## config.mk

```make
export PLATFORM = asap7
export DESIGN_NAME = sess_flag_ctrl
export DESIGN_NICKNAME = d
export VERILOG_FILES = /design/src/rtl/sess_flag_ctrl.sv
export SDC_FILE = /design/constraint.sdc
export NUM_CORES = 1
export LEC_CHECK = 0
export ABC_AREA = 0
export CORE_MARGIN = 2
export CORE_UTILIZATION = 60
export CORNER = TC
export CTS_CLUSTER_SIZE = 25
export DETAILED_ROUTE_END_ITERATION = 10
export DONT_BUFFER_PORTS = 1
export GPL_TIMING_DRIVEN = 0
export PLACE_DENSITY = 0.78
export SLEW_MARGIN = 25
export SYNTH_ARGS = -nofsm -noshare
export SYNTH_HDL_FRONTEND = slang
export SYNTH_SLANG_ARGS = --single-unit
```

## constraint.sdc

```tcl
# times in ps, capacitances in fF
create_clock -name clk -period 430 [get_ports clk]
set_clock_uncertainty 5 [all_clocks]
set_input_delay 21.5 -clock clk [delete_from_list [all_inputs] [get_ports clk]]
set_output_delay 21.5 -clock clk [all_outputs]
set_load 10 [all_outputs]
```

## src/rtl/sess_flag_ctrl.sv

```systemverilog
// Session flag controller: holds the inventory session flags, services
// NVM read/write handshakes and decays sessions S1 and up on a tick timebase.
module sess_flag_ctrl #(
    parameter int NSESS      = 4,
    parameter int AW         = 2,
    parameter int PW         = 12,
    parameter int S1_PERSIST = 500,
    parameter int SX_PERSIST = 2000
) (
    input  logic             clk,
    input  logic             rst_n,
    input  logic             init_srd_pulse,
    input  logic             par_srd_pulse,
    input  logic             swr_pulse,
    input  logic [AW-1:0]    saddr,
    input  logic             swr_data,
    input  logic [NSESS-1:0] sdin,
    input  logic             sack,
    input  logic             tick,
    output logic             SRD,
    output logic             SWR,
    output logic [NSESS-1:0] S_FLAGS,
    output logic [NSESS-1:0] UPD,
    output logic             BUSY
);

    typedef enum logic [1:0] {IDLE, RD, WR} state_t;

    localparam logic [AW:0]   NS_LIM = (AW+1)'(NSESS);
    localparam logic [PW-1:0] LD_S1  = PW'(S1_PERSIST);
    localparam logic [PW-1:0] LD_SX  = PW'(SX_PERSIST);

    state_t           state, state_nx;
    logic             srd_nx, swr_nx, busy_nx;
    logic [NSESS-1:0] flags_nx, upd_nx;
    logic [PW-1:0]    cnt    [1:NSESS-1];
    logic [PW-1:0]    cnt_nx [1:NSESS-1];

    logic             pend_v, pend_v_nx;
    logic [AW-1:0]    pend_a, pend_a_nx;
    logic             pend_d, pend_d_nx;

    logic             rd_req, wr_ok, latch_wr, do_rd, do_wr;
    logic [AW-1:0]    wr_a;
    logic             wr_d;

    assign rd_req = init_srd_pulse | par_srd_pulse;
    assign wr_ok  = swr_pulse && ({1'b0, saddr} < NS_LIM);

    // Transaction sequencing: choose next state, handshake levels and pending-slot update
    always_comb begin
        state_nx  = state;
        srd_nx    = SRD;
        swr_nx    = SWR;
        do_rd     = 1'b0;
        do_wr     = 1'b0;
        latch_wr  = 1'b0;
        wr_a      = saddr;
        wr_d      = swr_data;
        pend_v_nx = pend_v;
        pend_a_nx = pend_a;
        pend_d_nx = pend_d;
        unique case (state)
            IDLE: begin
                // A queued write goes first; anything arriving alongside it is queued or dropped
                if (pend_v) begin
                    do_wr     = 1'b1;
                    wr_a      = pend_a;
                    wr_d      = pend_d;
                    pend_v_nx = 1'b0;
                    latch_wr  = wr_ok;
                end else if (rd_req) begin
                    state_nx = RD;
                    srd_nx   = 1'b1;
                    latch_wr = wr_ok;
                end else if (wr_ok) begin
                    do_wr = 1'b1;
                end
            end
            RD: begin
                latch_wr = wr_ok;
                if (sack) begin
                    do_rd    = 1'b1;
                    srd_nx   = 1'b0;
                    state_nx = IDLE;
                end
            end
            WR: begin
                latch_wr = wr_ok;
                if (sack) begin
                    swr_nx   = 1'b0;
                    state_nx = IDLE;
                end
            end
            default: state_nx = IDLE;
        endcase
        if (do_wr) begin
            state_nx = WR;
            swr_nx   = 1'b1;
        end
        if (latch_wr) begin
            pend_v_nx = 1'b1;
            pend_a_nx = saddr;
            pend_d_nx = swr_data;
        end
        busy_nx = (state_nx != IDLE);
    end

    // Flag and persistence update: decay first, then a read load or write overrides it
    always_comb begin
        flags_nx = S_FLAGS;
        upd_nx   = '0;
        cnt_nx   = cnt;
        for (int unsigned k = 1; k < NSESS; k++) begin
            if (tick && cnt[k] != '0) begin
                cnt_nx[k] = cnt[k] - PW'(1);
                if (cnt[k] == PW'(1)) begin
                    flags_nx[k] = 1'b0;
                    upd_nx[k]   = 1'b1;
                end
            end
        end
        if (do_rd) begin
            flags_nx = sdin;
            upd_nx   = '0;
            for (int unsigned k = 1; k < NSESS; k++)
                cnt_nx[k] = sdin[k] ? ((k == 1) ? LD_S1 : LD_SX) : '0;
        end
        if (do_wr) begin
            for (int unsigned k = 0; k < NSESS; k++) begin
                if (wr_a == AW'(k)) begin
                    flags_nx[k] = wr_d;
                    upd_nx[k]   = 1'b1;
                end
            end
            for (int unsigned k = 1; k < NSESS; k++) begin
                if (wr_a == AW'(k))
                    cnt_nx[k] = wr_d ? ((k == 1) ? LD_S1 : LD_SX) : '0;
            end
        end
    end

    // FSM state and handshake output registers
    always_ff @(posedge clk or negedge rst_n) begin
        if (!rst_n) begin
            state <= IDLE;
            SRD   <= 1'b0;
            SWR   <= 1'b0;
            BUSY  <= 1'b0;
        end else begin
            state <= state_nx;
            SRD   <= srd_nx;
            SWR   <= swr_nx;
            BUSY  <= busy_nx;
        end
    end

    // Flag, strobe, persistence counter and pending-slot registers
    always_ff @(posedge clk or negedge rst_n) begin
        if (!rst_n) begin
            S_FLAGS <= '0;
            UPD     <= '0;
            pend_v  <= 1'b0;
            pend_a  <= '0;
            pend_d  <= 1'b0;
            for (int unsigned k = 1; k < NSESS; k++)
                cnt[k] <= '0;
        end else begin
            S_FLAGS <= flags_nx;
            UPD     <= upd_nx;
            pend_v  <= pend_v_nx;
            pend_a  <= pend_a_nx;
            pend_d  <= pend_d_nx;
            cnt     <= cnt_nx;
        end
    end

endmodule

```

* After elaboration in Yosys (flattened, before gate mapping) *
Index checks and enable logic that the tools add are counted.

cells by class
  $add $sub $neg = 3
  equal/unequal tests = 11
  multiplexer cells = 63
  bitwise gates (word level) = 1
  reduce and logical (&&, ||, !) cells = 16

operator list
  kind                                                                     count
  12-bit two-way mux                                                       6
  36-bit two-way mux                                                       2
  1-bit two-way mux                                                        37
  12-bit by 1-bit equality test with 1-bit output (second input constant)  3
  12-bit nonzero test                                                      3
  12-bit by 1-bit subtractor with 12-bit output (second input constant)    3
  11-bit two-way mux                                                       3
  9-bit two-way mux                                                        2
  4-bit two-way mux                                                        4
  2-bit two-way mux                                                        6
  2-bit nonzero test                                                       5
  2-bit equality test (second input constant)                              3
  2-bit inequality test (second input constant)                            3
  2-bit by 1-bit equality test with 1-bit output (second input constant)   2
  2-bit zero test                                                          2
  1-bit one-hot mux with 2 select lines                                    2
  2-bit one-hot mux with 2 select lines                                    1
  4-bit AND reduction                                                      1
  1-bit logical AND                                                        3
  2-bit AND reduction                                                      1
  2-bit OR reduction                                                       1
  1-bit OR                                                                 1

storage, ports and cells
  register bits = 53
  input port bits = 14
  output and inout port bits = 11
  logic and storage cells = 106

* Logic depth before layout (Yosys ltp) *
Gate-level depths: netlist of the first run.

  word-level depth = 6
  mapped depth = 6
  mapped depth without buffers = 5

* Worst setup path after synthesis of the first run *
Ideal clock, no wire load.

  path type = register to register
  start = reg state[0]
  end = reg cnt[26] in the netlist's numbering
  library setup time = 19.1 ps
  arrival = 260.9 ps
  required time = 405.9 ps
  path slack = 145.0 ps
  cell stages (with the launch flop) = 7
  buffers on the path = 2
  clock period less this slack = 285.0 ps
  cells stage by stage = DFFASRHQNx1 INVx1 AND3x1 BUFx2 AO32x1 BUFx2 AO31x2

RTL lines
  what                    RTL line  text
  from (decl)             33        state_t state, state_nx;
  from (signal assigned)  151       state <= state_nx;
  to (signal assigned)    174       cnt <= cnt_nx;
  to (decl)               36        logic [PW-1:0] cnt [1:NSESS-1];

* Worst setup path after layout of the first run *
  start = reg state[0]
  end = reg cnt[22] in the netlist's numbering

between the ends
  word-level cells in the longest chain between the ends = 5
  elaborated cells between the ends (all ways) = 11
  classes of those cells = eq/ne (2); mux (8); reduce/logical (1)

ends and longest elaborated chain
  what                                                                               RTL line  text
  2-bit by 1-bit equality test with 1-bit output or 2-bit zero test (tied branches)  63        unique case (state)
  1-bit two-way mux or 2-bit two-way mux (tied branches)                             63
  36-bit two-way mux, or another cell as far along                                   123       if (do_rd) begin
  12-bit two-way mux                                                                 137       if (wr_a == AW'(k))
  36-bit two-way mux *                                                               129       if (do_wr) begin

Every way passes the cells marked *; elsewhere a longest branch is shown, timed or not.
A chain may end at the register's enable or synchronous reset.

==> qor.yml, run 1 <==
ys_ff_latch: 53
synth_top_cells_by_count: "53 x DFFASRHQNx1, 35 x INVx1, 29 x AO21x1, 19 x AND2x2, 18 x AND4x1"
routed_wl_um: 826
post-route-drc-count: 0
first_global_vias: 2853
htree_levels: 2
ys_async_sr_fraction_pct: 100
worstPathCellList: "AND2x2, AO21x2, AOI22x1, AO222x2, BUFx2, AO32x1, BUFx2"
synthFlopType: "DFFASRHQNx1"
crit_slowest_cell: "DFFASRHQNx1"
via_count: 3167
crit_buf_inv: 2
fp.dieW_um: 12.7
cts_root_buf: "BUFx2"
clk_latency_ps: 59
cts_tree: "done"
synth_top_cell_by_area: "DFFASRHQNx1"
cp.arrival_ps: 369
status: "finished, final reports clean"
die_h_um: 12.7
finalCriticalPeriod_ps: 329
coreArea_um2: 71.9
yosysWarnings: 1
syn_avg_cell_area_um2: 0.147
cp-end-kind: "register"
max_freq_mhz: 3040
cp.required_ps: 470
yosysSeqAreaShare_pct: 44.5
critPathMaxFanout: 8
cts_inserted_buffers: 5
synth.most_common_cell: "DFFASRHQNx1"
num_antenna_cells: 0
worst_setup_path_start_kind: "register"
crit_top_cell: "BUFx2"
synth_cell_types: 38
initial_utilization_pct: 62.9
clkTransAtPathRegs_ps: 50
rsz0062_at_grt: "no"
track_usage_pct: 6.20
drive_gt1_share_pct: 32.9
clk_path_buf_depth: 2
drtIter0Drc: 127
rows: 31
setup_viol: 0
grt-ovfl-total: 0
synthCells: 307
grt_pass1_wl_um: 1340
dp_hpwl_um: 588
clock_sinks: 53
areaGrowthSynthToFinish_pct: 16.8
ioPinCount: 25
slew_headroom_pct: 65.8
port-buffer-count: 0
crit_type: "reg2reg"
max_stage_delay_ps: 94
hp-class: "in2reg"
tightest_slew_ps: 110
crit_family: "compound AO/OA/AOI/OAI gates"
fin_tns_setup_ps: 0
fin_crit_sh_pct: 76.5
synth_top_area_share_pct: 44.5
whs_ps: 4.82
cap_violations: 0
vias_per_cell: 6.84
dieArea_um2: 161
p_per_area_mw_per_mm2: 15400
wl_per_cell_um: 1.78
postRouteAntennaNets: 0
nNetsFinal: 414
grt_max_degree: 54
hold_viol: 0
place.gp.congestion: 0.554
drt-pass1-iter-count: 4
slew_viol_final: 0
synth.cell_area_um2: 45.2
p_leak_uw: 0.0340
cts_resized: 0
synth.area.top_cells: "DFFASRHQNx1 44%, XNOR2x2 6.0%, AO21x1 5.6%"
vdd_ir_drop_max_uv: 4280
-- worst paths after layout --
kind | from | to | slack (ps) | depth (start not counted)
max in group asynchronous | rst_n | cnt[19]$_DFF_PN0_ | 356 | 6
setup reg to reg | state[0]$_DFF_PN0_ | cnt[22]$_DFF_PN0_ | 101 | 7
setup / recovery | state[0]$_DFF_PN0_ | cnt[22]$_DFF_PN0_ | 101 | 7
min in group asynchronous | rst_n | cnt[24]$_DFF_PN0_ | 8 | 5
hold / removal | swr_data | pend_d$_DFFE_PN0P_ | 5 | 4
hold reg to reg | cnt[11]$_DFF_PN0_ | cnt[11]$_DFF_PN0_ | 65 | 2
-- sequential cells by signal (all words and copies together), names as in the netlist, 2 cells and up --
register / cells
state: 2
UPD: 4
cnt: 36
S_FLAGS: 4
pend_a: 2
-- through the flow --
stage          cells  util (%)  cell area [um2]  total power [uW]  worst slack [ps]
2_1_floorplan    359         -             47.4               685               145
3_3_place_gp     421      68.5             49.3               719               125
3_5_place_dp     421      68.5             49.3               725               120
4_1_cts          456      72.3             51.9               809               105
5_1_grt          463      73.4             52.8               842              92.0
6_report         463      73.4             52.8               813               101
-- cell families after synthesis --
kind of cell	after synthesis	share of synthesized area (%)
compound gates	77	19.3
xor+xnor	18	6.42
buf+inv	47	5.65
flops	53	44.5
other cells	1	0.0968
simple gates	111	24.0
-- cells in the final DEF (no fill, tap or decap), types with 2 or more instances in the layout --
cell type and instances:
OR3x1 8, AND3x1 15, INVx3 2, AO31x2 4, OAI21x1 3, INVx1 35
OA21x2 16, DFFASRHQNx1 53, OR4x1 3, XNOR2x2 17, BUFx10 2, NOR2x1 10
BUFx2 47, BUFx6f 2, TIEHIx1 53, NOR2x2 2, AO21x1 29, AOI211x1 2
AND4x1 18, AND5x1 7, AO32x1 5, AOI21x1 4, OA211x2 6, NAND2x1 13
OR2x2 7, AND2x2 19, NAND3x1 4, AO222x2 2
-- tightest hold or removal path: stages --
cell	delay, ps
BUFx2	15
BUFx2	17
OA21x2	22
BUFx2	17
-- area by class of cell --
type	count	area, um2
Buffer	12	1.02
Clock buffer	6	0.569
Clock inverter	2	0.146
Fill cell	361	19.1
Inverter	35	1.53
Multi-Input combinational cell	206	22.5
Sequential cell	53	20.1
Tap cell	62	1.81
Tie cell	53	2.32
Timing Repair Buffer	34	2.80
-- what timing repair did --
| item | in CTS | in global routing |
|---|---|---|
| endpoints found under the setup margin | 0 | 0 |
| setup buffers | 0 | 0 |
| hold buffers | 27 | 5 |
| hold endpoints to repair | 91 | 27 |
-- per-layer routing --
metal  GRT usage (%)  up-vias  wire, um
M2              13.8     1769       302
M3              12.8      162       426
M7                 0        -         0
M1                 -     1211         -
M5              1.38        0        20
M4              2.07       25        76
M6                 0        0         0
-- power by group --
group          internal [uW]  leakage [uW]  switching (uW)
clock                   23.7      0.000801            47.1
combinational            215        0.0243             230
sequential               228       0.00889            69.6
(Power assumes the default switching activity.)
==> run 2: changes to the inputs <==
- clock period: 430 -> 320 ps (I/O delays scaled with it)
==> qor.yml, run 2 (synthesis gave the netlist of run 1 again) <==
status: "finished, final reports clean"  # unchanged
place.gp.congestion: 0.554  # unchanged
finalCriticalPeriod_ps: 309  # was 329 ps
rsz0062_at_grt: "no"  # unchanged
cp.arrival_ps: 348  # was 369 ps
first_global_vias: 2844  # was 2,853
max_freq_mhz: 3240  # was 3040 MHz
post-route-drc-count: 0  # unchanged
critPathMaxFanout: 10  # was 8
routed_wl_um: 846  # was 826 um
grt-ovfl-total: 0  # unchanged
tightest_slew_ps: 111  # was 110 ps
slew_viol_final: 0  # unchanged
areaGrowthSynthToFinish_pct: 18.9  # was 16.8%
cts_tree: "done"  # unchanged
layout_commonest_cell: "BUFx2"
drtIter0Drc: 116  # was 127
crit_family: "compound AO/OA/AOI/OAI gates"  # unchanged
dieArea_um2: 161  # unchanged
grt_pass1_wl_um: 1340  # about the same
reg.largest.list: "cnt (36), S_FLAGS (4), UPD (4)"  # unchanged
clock_sinks: 53  # unchanged
p_per_area_mw_per_mm2: 20600  # was 15,400 mW/mm2
via_count: 3250  # was 3,167
wl_per_cell_um: 1.78  # about the same
multi_input_area_um2: 22.5  # unchanged
cp.required_ps: 359  # was 470 ps
fin_cells: 475  # was 463
cp-end-kind: "register"  # unchanged
htree_levels: 2  # unchanged
rows: 31  # unchanged
coreArea_um2: 71.9  # unchanged
cts_root_buf: "BUFx2"  # unchanged
postRouteAntennaNets: 0  # unchanged
vias_per_cell: 6.84  # about the same
initial_utilization_pct: 62.9  # unchanged
drt-pass1-iter-count: 4  # unchanged
hp-class: "in2async"  # was in2reg
crit_top_cell: "OA21x2"  # was BUFx2
wl_m2_um: 305  # was 302 um
crit_slowest_cell: "DFFASRHQNx1"  # unchanged
slew_headroom_pct: 65.3  # was 65.8%
grt_max_degree: 54  # unchanged
dr_wl_m3_um: 432  # was 426 um
vdd_ir_drop_max_uv: 5840  # was 4280 uV
dp_hpwl_um: 588  # unchanged
regArea_um2: 20.1  # unchanged
setup_viol: 0  # unchanged
num_antenna_cells: 0  # unchanged
port-buffer-count: 0  # unchanged
clkTransAtPathRegs_ps: 49  # was 50 ps
fillers: 344  # was 361
hold_viol: 0  # unchanged
clk_latency_ps: 60  # was 59 ps
cts_inserted_buffers: 5  # unchanged
nNetsFinal: 426  # was 414
fin_crit_sh_pct: 96.4  # was 76.5%
cts_resized: 0  # unchanged
crit_buf_inv: 2  # unchanged
worstPathCellList: "BUFx3, AND2x2, AO21x2, NAND2x1, OA21x2, BUFx2, OA21x2"  # was AND2x2, AO21x2, AOI22x1, AO222x2, BUFx2, AO32x1, BUFx2
fin_tns_setup_ps: 0  # unchanged
p_leak_uw: 0.0351  # was 0.0340 uW
worst_setup_path_start_kind: "register"  # unchanged
dr_wl_m4_um: 87  # was 76 um
postPlaceCellArea_um2: 49.3  # unchanged
clk_path_buf_depth: 2  # unchanged
ioPinCount: 25  # unchanged
fp.dieW_um: 12.7  # unchanged
crit_type: "reg2reg"  # unchanged
design_area_um2: 53.7  # was 52.8 um2
largest_reg_flops: 36  # unchanged
track_usage_pct: 6.18  # was 6.20%
final_cell_mix: "54 x BUFx2, 53 x DFFASRHQNx1, 53 x TIEHIx1, 35 x INVx1, 29 x AO21x1"  # was 53 x DFFASRHQNx1, 53 x TIEHIx1, 47 x BUFx2, 35 x INVx1, 29 x AO21x1
drive_gt1_share_pct: 34.9  # was 32.9%
cap_violations: 0  # unchanged
place_inst: 421  # unchanged
max_stage_delay_ps: 76  # was 94 ps
regMostFlops: "cnt"  # unchanged
die_h_um: 12.7  # unchanged
## run 2: changes by cell type in the layout (fill, tap and decap cells not counted)
cell and change:
BUFx3 +5, BUFx2 +7
## run 2: report_power, final
group,internal [uW],switching [uW]
combinational,297,316
sequential,307,90.8
clock,31.9,62.6
## run 2: worst register-to-register path, stage delays in order, from the launching register on
cell and delay [ps]:
DFFASRHQNx1 76, BUFx3 30, AND2x2 32, AO21x2 36, NAND2x1 23, OA21x2 31
BUFx2 34, OA21x2 28
## run 2: area by class of cell
| cell class | count | share of cell area [%] |
|---|---|---|
| buffer | 12 | 1.90 |
| clock buffer | 6 | 1.06 |
| clock inverter | 2 | 0.271 |
| inverter | 35 | 2.85 |
| multi-input combinational | 206 | 41.9 |
| sequential | 53 | 37.4 |
| tap | 62 | 3.37 |
| tie | 53 | 4.32 |
| timing repair buffer | 46 | 6.98 |
## run 2: timing repair
| action | CTS | global route |
|---|---|---|
| endpoints found under the setup margin | 1 | 5 |
| pin swaps | 0 | 1 |
| hold buffers | 28 | 11 |
| endpoints found under the hold margin | 96 | 22 |
| setup buffers | 2 | 3 |
## run 2: stage by stage
step | power [uW] | worst slack (ps) | utilization (%) | hold slack, ps
3_3_place_gp | 966 | 14.5 | 68.5 | -8.59
4_1_cts | 1090 | 8.12 | 72.6 | 0.296
5_1_grt | 1140 | 0.235 | 74.7 | 1.19
3_5_place_dp | 974 | 9.83 | 68.5 | -8.84
2_1_floorplan | 921 | 35.0 | - | -10.2
6_report | 1100 | 11.4 | 74.7 | 2.23
## run 2: path summary, 6_finish.rpt
check	start	end	slack, ps	cells after the start
min in group clk	sdin[1]	cnt[26]$_DFF_PN0_	3	4
hold reg to reg	cnt[11]$_DFF_PN0_	cnt[11]$_DFF_PN0_	65	2
hold / removal	rst_n	cnt[24]$_DFF_PN0_	2	5
setup reg to reg	state[0]$_DFF_PN0_	cnt[27]$_DFF_PN0_	11	7
max in group asynchronous	rst_n	pend_a[0]$_DFFE_PN0P_	252	6
setup / recovery	state[0]$_DFF_PN0_	cnt[27]$_DFF_PN0_	11	7
## run 2: metal layers
layer / GRT usage, % / up-vias / share of wire, %
M1: - / 1235 / -
M2: 13.8 / 1794 / 36
M3: 12.7 / 194 / 51
M4: 2.05 / 25 / 10
M5: 1.43 / 2 / 2.4
M6: 0 / 0 / 0
M7: 0 / - / 0
==> run 3: changes to the inputs <==
- ABC_AREA: 0 -> 1
==> qor.yml, run 3 <==
drive_gt1_share_pct: 26.2  # was 34.9%
cts_inserted_buffers: 5  # unchanged
regMostFlops: "cnt"  # unchanged
dp_hpwl_um: 595  # was 588 um
p_leak_uw: 0.0378  # was 0.0351 uW
setup_viol: 0  # unchanged
htree_levels: 2  # unchanged
clock_sinks: 53  # unchanged
grt-ovfl-total: 0  # unchanged
ioPinCount: 25  # unchanged
p_per_area_mw_per_mm2: 20700  # was 20,600 mW/mm2
status: "finished, final reports clean"  # unchanged
synth.most_common_cell: "DFFASRHQNx1"  # unchanged
track_usage_pct: 6.09  # was 6.18%
syn_avg_cell_area_um2: 0.137  # was 0.147 um2
cts_tree: "done"  # unchanged
dieArea_um2: 168  # was 161 um2
yosysWarnings: 1  # unchanged
synth_top_cells_by_count: "53 x DFFASRHQNx1, 46 x INVx1, 44 x NAND2x1, 35 x OAI21x1, 34 x NOR2x1"  # was 53 x DFFASRHQNx1, 35 x INVx1, 29 x AO21x1, 19 x AND2x2, 18 x AND4x1
final_cell_mix: "53 x DFFASRHQNx1, 53 x TIEHIx1, 44 x INVx1, 44 x NAND2x1, 42 x BUFx2"  # was 54 x BUFx2, 53 x DFFASRHQNx1, 53 x TIEHIx1, 35 x INVx1, 29 x AO21x1
die_h_um: 12.9  # was 12.7 um
synth_cell_types: 29  # was 38
synth.area.top_cells: "DFFASRHQNx1 42%, OAI21x1 8.5%, NAND2x1 8.0%"  # was DFFASRHQNx1 44%, XNOR2x2 6.0%, AO21x1 5.6%
r2r_slack_ps: 12  # was 11 ps
rsz0062_at_grt: "no"  # unchanged
drtIter0Drc: 46  # was 116
fin_ws_ps: 11.7  # was 11.4 ps
coreArea_um2: 76.5  # was 71.9 um2
holdPathEnd: "S_FLAGS[1]$_DFF_PN0_"
synth.cell_area_um2: 48.1  # was 45.2 um2
postRouteAntennaNets: 0  # unchanged
dp_worst_setup_slack_ps: -14.6  # was 9.83 ps
fillers: 377  # was 344
slew_viol_final: 0  # unchanged
cp-end-kind: "register"  # unchanged
critPathMaxFanout: 6  # was 10
synthFlopType: "DFFASRHQNx1"  # unchanged
crit_type: "reg2reg"  # unchanged
hp-class: "in2reg"  # was in2async
hold_start: "sdin[1]"
areaGrowthSynthToFinish_pct: 19.0  # was 18.9%
r2r-start: "cnt[25]$_DFF_PN0_"  # was state[0]$_DFF_PN0_
via_count: 3208  # was 3,250
cellInternalPower_uw: 628  # was 635 uW
post-route-drc-count: 0  # unchanged
max_freq_mhz: 3240  # about the same
r2r-end: "cnt[30]$_DFF_PN0_"  # was cnt[27]$_DFF_PN0_
pwr-share-comb_pct: 60.2  # was 55.5%
fp.dieW_um: 12.9  # was 12.7 um
place.gp.congestion: 0.558  # was 0.554
finalCriticalPeriod_ps: 308  # was 309 ps
hold_viol: 0  # unchanged
cap_violations: 0  # unchanged
finalPower_uw: 1190  # was 1100 uW
nNetsFinal: 471  # was 426
synthCells: 351  # was 307
ys_async_sr_fraction_pct: 100  # unchanged
multi_input_area_um2: 24.9  # was 22.5 um2
reg2reg_depth: 8  # was 7
drt-pass1-iter-count: 2  # was 4
whs_path_depth: 4
power_frac_clock_pct: 8.1  # was 8.6%
pwr-share-seq_pct: 31.7  # was 36.0%
vias_per_cell: 6.15  # was 6.84
regArea_um2: 20.1  # unchanged
cts_root_buf: "BUFx2"  # unchanged
clkTransAtPathRegs_ps: 51  # was 49 ps
sw_frac_of_total_pct: 47.0  # was 42.5%
worst_setup_path_start_kind: "register"  # unchanged
grt_pass1_wl_um: 1370  # was 1340 um
clk_latency_ps: 60  # about the same
largest_reg_flops: 36  # unchanged
p_switching_uw: 557  # was 469 uW
place_inst: 467  # was 421
clk_path_buf_depth: 2  # unchanged
synth_top_cell_by_area: "DFFASRHQNx1"  # unchanged
slew_headroom_pct: 65.7  # was 65.3%
vdd_ir_drop_max_uv: 5090  # was 5840 uV
port-buffer-count: 0  # unchanged
whs_ps: 3.68  # was 2.23 ps
rows: 32  # was 31
tightest_slew_ps: 110  # was 111 ps
routed_wl_um: 807  # was 846 um
fin_crit_sh_pct: 96.3  # was 96.4%
fin_cells: 522  # was 475
initial_utilization_pct: 62.8  # was 62.9%
yosysSeqAreaShare_pct: 41.8  # was 44.5%
wl_per_cell_um: 1.55  # was 1.78 um
cp.arrival_ps: 342  # was 348 ps
synth_top_area_share_pct: 41.8  # was 44.5%
first_global_vias: 3036  # was 2,844
ys_ff_latch: 53  # unchanged
reg.largest.list: "cnt (36), S_FLAGS (4), UPD (4)"  # unchanged
cp.required_ps: 353  # was 359 ps
grt_max_degree: 54  # unchanged
num_antenna_cells: 0  # unchanged
run 3: stage by stage:
stage | TNS, ps | util (%) | instance area, um2
6_report | 0 | 74.7 | 57.2
5_1_grt | 0 | 74.7 | 57.2
4_1_cts | 0 | 72.8 | 55.7
3_5_place_dp | -233 | 68.2 | 52.2
3_3_place_gp | -163 | 68.2 | 52.2
2_1_floorplan | 0 | - | 50.3
run 3: layout make-up:
cell class                      count  share of cell area, %
Tap cell                           64                   3.26
Inverter                           53                   4.49
Tie cell                           53                   4.06
Buffer                              6                  0.969
Clock inverter                      2                  0.255
Sequential cell                    53                   35.1
Multi-Input combinational cell    238                   43.6
Clock buffer                        6                  0.995
Timing Repair Buffer               47                   7.27
run 3: what timing repair did:
item / CTS / global route
gates resized for setup: 3 / 4
hold buffers: 29 / 4
endpoints found under the hold margin: 89 / 54
setup buffers: 7 / 5
pin swaps: 1 / 2
setup endpoints to repair: 28 / 22
run 3: critical path: stages, from the launching register on:
cell and delay [ps]:
DFFASRHQNx1 80, NAND2x1 29, NOR2x1 32, NAND2x1 37
AOI21x1 35, BUFx3 30, AOI21x1 13, OAI21x1 12
OAI21x1 14
run 3: worst max-delay path by stage:
stage | startpoint | to | slack (ps) | depth (start not counted)
2_1_floorplan | state[1]$_DFF_PN0_ | cnt[26]$_DFF_PN0_ | 13 | 8
6_report | cnt[25]$_DFF_PN0_ | cnt[30]$_DFF_PN0_ | 12 | 8
5_1_grt | cnt[13]$_DFF_PN0_ | cnt[19]$_DFF_PN0_ | 0.2 | 7
3_3_place_gp | state[1]$_DFF_PN0_ | cnt[32]$_DFF_PN0_ | -12 | 8
4_1_cts | cnt[25]$_DFF_PN0_ | cnt[28]$_DFF_PN0_ | 2 | 8
3_5_place_dp | state[1]$_DFF_PN0_ | cnt[19]$_DFF_PN0_ | -15 | 7
run 3: logic make-up after synthesis:
family / share of synthesized area, %
AO/OA/AOI/OAI: 21.1
XOR/XNOR: 5.01
buffers and inverters: 6.28
flip-flops: 41.8
other: 0.0910
AND/OR/NAND/NOR: 25.8
run 3: power groups by stage:
stage	Clock [uW]	Sequential (uW)	Combinational, uW
after floorplan	0	378	611
after global placement	0	386	649
after detailed placement	0	388	657
after CTS	96.8	376	698
after global routing	103	383	750
final	96.1	376	713
run 3: per-layer routing:
metal  GRT usage, %  wire [um]  up-vias
M6                0          0        0
M2             13.0        288     1753
M3             13.4        424      149
M1                -          -     1279
M5             1.58         23        0
M7                0          0        -
M4             1.43         71       27
